<file path="config.mk">
export PLATFORM = asap7
export DESIGN_NAME = miner_work_feeder
export DESIGN_NICKNAME = d
export VERILOG_FILES = /design/src/rtl/miner_feeder_pkg.sv /design/src/rtl/miner_work_feeder_fifo.sv /design/src/rtl/miner_work_feeder.sv
export SDC_FILE = /design/constraint.sdc
export NUM_CORES = 2
export LEC_CHECK = 0
export ABC_AREA = 0
export BUFFER_PORTS_ARGS = -buffer_cell BUFx3_ASAP7_75t_R
export CAP_MARGIN = 20
export CELL_PAD_IN_SITES_DETAIL_PLACEMENT = 2
export CELL_PAD_IN_SITES_GLOBAL_PLACEMENT = 2
export CORE_MARGIN = 0.75
export CORE_UTILIZATION = 46
export CORNER = TC
export CTS_BUF_LIST = BUFx2_ASAP7_75t_R BUFx4_ASAP7_75t_R BUFx8_ASAP7_75t_R
export DETAILED_ROUTE_END_ITERATION = 12
export PLACE_DENSITY_LB_ADDON = 0.1
export SYNTH_ARGS = -nofsm -noshare
export SYNTH_HDL_FRONTEND = slang
export SYNTH_HIERARCHICAL = 1
export SYNTH_MINIMUM_KEEP_SIZE = 0
export SYNTH_SLANG_ARGS = --single-unit
</file>
<file path="constraint.sdc">
# times in ps, capacitances in fF
create_clock -name clk -period 1067 [get_ports clk]
set_clock_uncertainty 5 [all_clocks]
set_input_delay 320.1 -clock clk [delete_from_list [all_inputs] [get_ports clk]]
set_output_delay 320.1 -clock clk [all_outputs]
set_load 0.5 [all_outputs]
</file>
<file path="src/rtl/miner_feeder_pkg.sv">
`default_nettype none
// ============================================================================
// Module : miner_feeder_pkg
// Brief  : Shared widths, FSM state encoding and queue record types for the
//          miner work feeder.
// Rev    : 1.0  initial release
// ============================================================================
package miner_feeder_pkg;

  localparam int MIDSTATE_W = 256;
  localparam int DATA_W     = 96;
  localparam int NONCE_W    = 32;
  localparam int TAG_W      = 8;

  typedef enum logic [1:0] {
    IDLE = 2'd0,
    LOAD = 2'd1,
    MINE = 2'd2
  } state_t;

  typedef struct packed {
    logic [MIDSTATE_W-1:0] midstate;
    logic [DATA_W-1:0]     data;
  } work_t;

  typedef struct packed {
    logic [NONCE_W-1:0] nonce;
    logic [TAG_W-1:0]   tag;
    logic               exhausted;
  } result_t;

  function automatic logic [7:0] sat_inc8(input logic [7:0] v);
    return (v == 8'hFF) ? v : v + 8'd1;
  endfunction

endpackage
`default_nettype wire

</file>
<file path="src/rtl/miner_work_feeder_fifo.sv">
`default_nettype none
// ============================================================================
// Module : feeder_fifo
// Brief  : Synchronous FIFO, registered storage, full/empty flags, clear.
// Rev    : 1.0  initial release
// ============================================================================
module feeder_fifo #(
  parameter int WIDTH = 8,
  parameter int DEPTH = 4
) (
  input  logic             clk,
  input  logic             rst_n,
  input  logic             clear,
  input  logic             push,
  input  logic [WIDTH-1:0] din,
  input  logic             pop,
  output logic [WIDTH-1:0] dout,
  output logic             full,
  output logic             empty
);

  localparam int              c_aw       = $clog2(DEPTH);
  localparam logic [c_aw:0]   c_full_cnt = (c_aw+1)'(DEPTH);

  logic [WIDTH-1:0] r_mem [DEPTH];
  logic [c_aw-1:0]  r_wr_ptr;
  logic [c_aw-1:0]  r_rd_ptr;
  logic [c_aw:0]    r_count;
  logic             w_do_push;
  logic             w_do_pop;

  assign empty = (r_count == '0);
  assign full  = (r_count == c_full_cnt);
  assign dout  = r_mem[r_rd_ptr];

  // A full queue still accepts a push when the head leaves in the same cycle.
  assign w_do_pop  = pop && !empty;
  assign w_do_push = push && (!full || w_do_pop);

  always_ff @(posedge clk or negedge rst_n) begin
    if (!rst_n) begin
      r_wr_ptr <= '0;
      r_rd_ptr <= '0;
      r_count  <= '0;
      for (int i = 0; i < DEPTH; i++) begin
        r_mem[i] <= '0;
      end
    end else if (clear) begin
      r_wr_ptr <= '0;
      r_rd_ptr <= '0;
      r_count  <= '0;
    end else begin
      if (w_do_push) begin
        r_mem[r_wr_ptr] <= din;
        r_wr_ptr        <= r_wr_ptr + 1'b1;
      end
      if (w_do_pop) begin
        r_rd_ptr <= r_rd_ptr + 1'b1;
      end
      if (w_do_push && !w_do_pop) begin
        r_count <= r_count + 1'b1;
      end else if (!w_do_push && w_do_pop) begin
        r_count <= r_count - 1'b1;
      end
    end
  end

endmodule
`default_nettype wire

</file>
<file path="src/rtl/miner_work_feeder.sv">
`default_nettype none
// ============================================================================
// Module : miner_work_feeder
// Brief  : Queues host work, loads it into the miner one unit at a time and
//          collects golden-nonce / exhausted reports for the host.
//          MINER_FEEDER_STATS_EN adds n_loaded / n_found counters.
// Rev    : 1.0  initial release
// ============================================================================
module miner_work_feeder
  import miner_feeder_pkg::*;
#(
  parameter int WORK_DEPTH = 4,
  parameter int RES_DEPTH  = 4
) (
  input  logic                  clk,
  input  logic                  rst_n,
  input  logic                  flush,
  input  logic                  w_valid,
  output logic                  w_ready,
  input  logic [MIDSTATE_W-1:0] w_midstate,
  input  logic [DATA_W-1:0]     w_data,
  output logic                  m_load,
  output logic [MIDSTATE_W-1:0] m_midstate,
  output logic [DATA_W-1:0]     m_data,
  output logic [TAG_W-1:0]      m_tag,
  input  logic                  m_found,
  input  logic [NONCE_W-1:0]    m_nonce,
  input  logic                  m_wrap,
  output logic                  r_valid,
  input  logic                  r_ready,
  output logic [NONCE_W-1:0]    r_nonce,
  output logic [TAG_W-1:0]      r_tag,
  output logic                  r_exhausted,
`ifdef MINER_FEEDER_STATS_EN
  output logic [31:0]           n_loaded,
  output logic [31:0]           n_found,
`endif
  output logic [7:0]            r_overflow
);

  state_t                r_state;
  state_t                w_next;
  logic [MIDSTATE_W-1:0] r_midstate;
  logic [DATA_W-1:0]     r_data;
  logic [TAG_W-1:0]      r_cur_tag;
  logic [TAG_W-1:0]      r_tag_cnt;
  logic [7:0]            r_ovf;

  work_t   w_wq_dout;
  work_t   w_wq_din;
  work_t   w_src;
  logic    w_wq_full;
  logic    w_wq_empty;
  logic    w_wq_push;
  logic    w_wq_pop;
  result_t w_rq_dout;
  result_t w_rq_din;
  logic    w_rq_full;
  logic    w_rq_empty;
  logic    w_rq_push;
  logic    w_rq_pop;

  logic    w_accept;
  logic    w_work_avail;
  logic    w_report;
  logic    w_take;
  logic    w_drop;

  assign w_accept     = w_valid && !w_wq_full;
  assign w_work_avail = !w_wq_empty || w_accept;
  assign w_wq_din     = '{midstate: w_midstate, data: w_data};

  always_comb begin
    w_next = r_state;
    unique case (r_state)
      IDLE: if (w_work_avail) w_next = LOAD;
      LOAD: w_next = MINE;
      MINE: if (m_found || m_wrap) w_next = w_work_avail ? LOAD : IDLE;
      default: w_next = IDLE;
    endcase
    if (flush) begin
      w_next = IDLE;
    end
  end

  // Work arriving while the queue is empty bypasses it straight into the
  // miner registers so that LOAD follows the accepting edge directly.
  assign w_take    = (w_next == LOAD);
  assign w_wq_pop  = w_take && !w_wq_empty;
  assign w_wq_push = w_accept && !flush && !(w_take && w_wq_empty);
  assign w_src     = w_wq_empty ? w_wq_din : w_wq_dout;

  assign w_report  = (r_state == MINE) && (m_found || m_wrap) && !flush;
  assign w_rq_din  = '{nonce:     m_found ? m_nonce : '0,
                       tag:       r_cur_tag,
                       exhausted: !m_found};
  assign w_rq_pop  = r_ready && !w_rq_empty;
  assign w_rq_push = w_report && (!w_rq_full || w_rq_pop);
  assign w_drop    = w_report && w_rq_full && !w_rq_pop;

  always_ff @(posedge clk or negedge rst_n) begin
    if (!rst_n) begin
      r_state <= IDLE;
    end else begin
      r_state <= w_next;
    end
  end

  always_ff @(posedge clk or negedge rst_n) begin
    if (!rst_n) begin
      r_midstate <= '0;
      r_data     <= '0;
      r_cur_tag  <= '0;
      r_tag_cnt  <= '0;
      r_ovf      <= '0;
    end else begin
      if (w_take) begin
        r_midstate <= w_src.midstate;
        r_data     <= w_src.data;
        r_cur_tag  <= r_tag_cnt;
        r_tag_cnt  <= r_tag_cnt + 1'b1;
      end
      if (w_drop) begin
        r_ovf <= sat_inc8(r_ovf);
      end
    end
  end

`ifdef MINER_FEEDER_STATS_EN
  logic [31:0] r_n_loaded;
  logic [31:0] r_n_found;

  always_ff @(posedge clk or negedge rst_n) begin
    if (!rst_n) begin
      r_n_loaded <= '0;
      r_n_found  <= '0;
    end else begin
      if (w_take) begin
        r_n_loaded <= r_n_loaded + 1'b1;
      end
      if (w_rq_push && m_found) begin
        r_n_found <= r_n_found + 1'b1;
      end
    end
  end

  assign n_loaded = r_n_loaded;
  assign n_found  = r_n_found;
`endif

  feeder_fifo #(
    .WIDTH ($bits(work_t)),
    .DEPTH (WORK_DEPTH)
  ) u_work_q (
    .clk   (clk),
    .rst_n (rst_n),
    .clear (flush),
    .push  (w_wq_push),
    .din   (w_wq_din),
    .pop   (w_wq_pop),
    .dout  (w_wq_dout),
    .full  (w_wq_full),
    .empty (w_wq_empty)
  );

  feeder_fifo #(
    .WIDTH ($bits(result_t)),
    .DEPTH (RES_DEPTH)
  ) u_res_q (
    .clk   (clk),
    .rst_n (rst_n),
    .clear (1'b0),
    .push  (w_rq_push),
    .din   (w_rq_din),
    .pop   (w_rq_pop),
    .dout  (w_rq_dout),
    .full  (w_rq_full),
    .empty (w_rq_empty)
  );

  assign w_ready     = !w_wq_full;
  assign m_load      = (r_state == LOAD);
  assign m_midstate  = r_midstate;
  assign m_data      = r_data;
  assign m_tag       = r_cur_tag;
  assign r_valid     = !w_rq_empty;
  assign r_nonce     = w_rq_dout.nonce;
  assign r_tag       = w_rq_dout.tag;
  assign r_exhausted = w_rq_dout.exhausted;
  assign r_overflow  = r_ovf;

endmodule
`default_nettype wire
</file>
==> key figures <==
GRT
  • Vias in the first global route: 109000
  • Overflow left after global routing: 0
  • GRT Util Overall: 14.8%
  • First-pass GRT wire length: 66100 um
  • Largest net degree at the start of global routing: 165

Setup path
  • Data required time of the worst path: 1170 ps
  • Startpoint Class: flop
  • CP max stage delay: 91 ps
  • Setup Crit Path Kind: reg -> reg
  • Crit-path slowest cell: DFFASRHQNx1
  • CP Capture Type: flop
  • CP arrival: 919 ps
  • Crit path from: u_work_q/r_count[2]
  • Worst-path cell chain: NAND3x1 > INVx4 > INVx4 > AO21x2 > BUFx10 > BUFx24 > BUFx24 > BUFx3 > AND5x1 > XNOR2x2
  • Worst reg2reg path startpoint: u_work_q/r_count[2]
  • Crit path max-delay family: buffers and inverters
  • Buf/Inv on CP: 6
  • Crit-path max FO: 77

Pwr
  • Pwr per Cell Area: 3780 nW/um^2
  • Design Power: 6490 uW
  • Pleak: 1.32 uW
  • Maximum vdd drop: 0.00113 V

Routing
  • DR vias: 113000
  • Iter 0 DRT Violations: 2519
  • First-pass iteration count of the detailed router: 4
  • Post-route ant nets: 0
  • Routed length per instance: 3.21 um
  • DR vias/cell: 8.12
  • Total length of routed wires: 44700 um
  • Post-route DRC: 0

Floorplan
  • Initial Util: 46.3%
  • Row cnt: 213
  • Core region area: 3320 um^2
  • IO Pins: 803
  • Die Width: 59.3 um
  • Die area: 3520 um^2
  • Die Span Y: 59.3 um

Final layout
  • # diodes: 0
  • Layout Cells excl Fill: 13900
  • Share of cells above drive strength 1: 25.8%
  • Layout Area Growth over Synthesis: 11.5%
  • Total Nets Final: 13500

STA
  • Setup TNS Final: 0 ps
  • Slew Limit Fails: 202
  • Fin crit period: 817 ps
  • Least-Margin Pin Slew: 405 ps
  • Relative slew slack: -26.4%
  • Final period utilization: 76.5%
  • F_max: 1220 MHz
  • RSZ-0062 raised after global routing: false
  • Setup violations, final: 0
  • Final Hold Viols: 0

Yosys
  • Syn_area_per_cell: 0.142 um^2
  • Netlist cell types: 33
  • Top cells by area, synth: DFFASRHQNx1 48%, AO21x1 13%, AOI21x1 8.3%
  • Post-synth ARST share: 100%
  • Synth warn: 34
  • Main flop type after synthesis: DFFASRHQNx1
  • Synth Instances: 10900
  • Synth Register Bits: 1964
  • Seq/Total Area, Yosys: 48.4%
  • Yosys top cell area share: 48.4%
  • Cell type with the largest total area after synthesis: DFFASRHQNx1
  • Mapped Area: 1540 um^2

Clock tree
  • CTS H-tree depth: 5
  • Postcts setup bufs: 0
  • CTS buffer count: 262
  • CTS Buffer Depth: 4
  • CTS root buffer: BUFx8
  • Clock sink count: 1964
  • CTS tree: done
  • CTS clk-pin slew, worst paths: 15 ps
  • Cts hold-fix bufs: 0
  • Skew-Pair Late Insertion Delay: 129 ps
  • Cts repair resizes: 0

Min path
  • Worst min-delay path class: reg -> reg
  • Hold path start: m_tag[7]

Placement
  • Dpl hpwl: 27800 um
  • Buffers on Ports: 802
  • GP Congestion: 0.569
  • Placed Instances: 13500

Job
  • Max Cap Viol: 0

Run status
  • Status: complete, but fails checks
  • Failing checks: max-slew violations
-- cells in the mapped netlist, types with 3 or more instances --
cell type / count
AO21x1: 2275
DFFASRHQNx1: 1964
INVx1: 1230
AOI21x1: 1100
AO21x2: 722
NOR2x1: 714
BUFx2: 626
OA21x2: 448
NAND2x1: 442
AND2x2: 398
OA211x2: 398
BUFx3: 175
AND3x1: 100
BUFx6f: 61
BUFx12f: 58
OR3x1: 55
BUFx4f: 36
XNOR2x2: 14
AND4x1: 11
OR4x1: 10
OR5x1: 5
NAND2x2: 4
OAI21x1: 4
OR2x2: 4
TIEHIx1: 3
-- power breakdown --
part           internal [uW]  switching [uW]  total [uW]
combinational            973             833        1810
clock                   1090             818        1910
sequential              2490             274        2770
-- registers in the layout, summed over array words and instances (netlist names), 8 cells and up --
register        cells
m_midstate        256
r_tag_cnt           8
m_tag               8
u_res_q/r_mem     164
u_work_q/r_mem   1408
r_overflow          8
m_data             96
-- area by class of cell --
type,count,area (um^2)
multi-input combinational,6711,650
fill,21900,1610
tap,641,18.7
tie,1966,86.0
clock inverter,17,1.17
sequential,1964,745
inverter,1231,54.0
clock buffer,417,62.5
timing repair buffer,998,98.5
-- final timing paths --
path	slack [ps]	end	cells after the start
max	250	r_tag_cnt[7]	10
min	53	m_tag[7]	1
max reg2reg	250	r_tag_cnt[7]	10
min reg2reg	53	m_tag[7]	1
max in group asynchronous	515	u_work_q/r_mem[258]	3
min in group asynchronous	186	m_midstate[30]	1
-- cell usage in the layout, fill, tap and decap left out, drive strengths merged, types with 100 or more instances in the layout --
master	count
OA21	448
BUF	1415
AO21	2997
DFFASRHQN	1964
TIEHI	1964
NAND2	446
AOI21	1100
NOR2	714
AND3	100
INV	1248
OA211	398
AND2	400
-- per-layer routing --
| metal | vias up | wire (um) | GRT usage (%) |
|---|---|---|---|
| M7 | - | 0 | 0 |
| M6 | 0 | 3 | 0 |
| M5 | 6 | 1210 | 2.56 |
| M4 | 883 | 4520 | 4.23 |
| M3 | 6393 | 22900 | 31.9 |
| M2 | 67200 | 16100 | 33.5 |
| M1 | 38700 | - | - |
-- logic make-up (layout without fill, tap and decap cells) --
family          after synthesis  count (layout)  share of synthesized area (%)
flops                      1964            1964                           48.4
simple gates               1748            1748                           10.0
buf+inv                    2188            2663                           9.31
compound gates             4949            4949                           32.1
xor+xnor                     14              14                          0.146
other cells                   4            1966                         0.0114
-- metrics by stage --
stage	area, um^2	util, %	setup slack [ps]	hold slack [ps]
floorplan	1620	-	348	51.1
global placement	1650	49.6	172	52.9
CTS	1710	51.5	265	53.3
detailed placement	1650	49.6	199	53.5
global route	1720	51.6	214	54.2
finish	1720	51.6	250	52.8
Note: power is estimated with default switching activity, not from simulation.
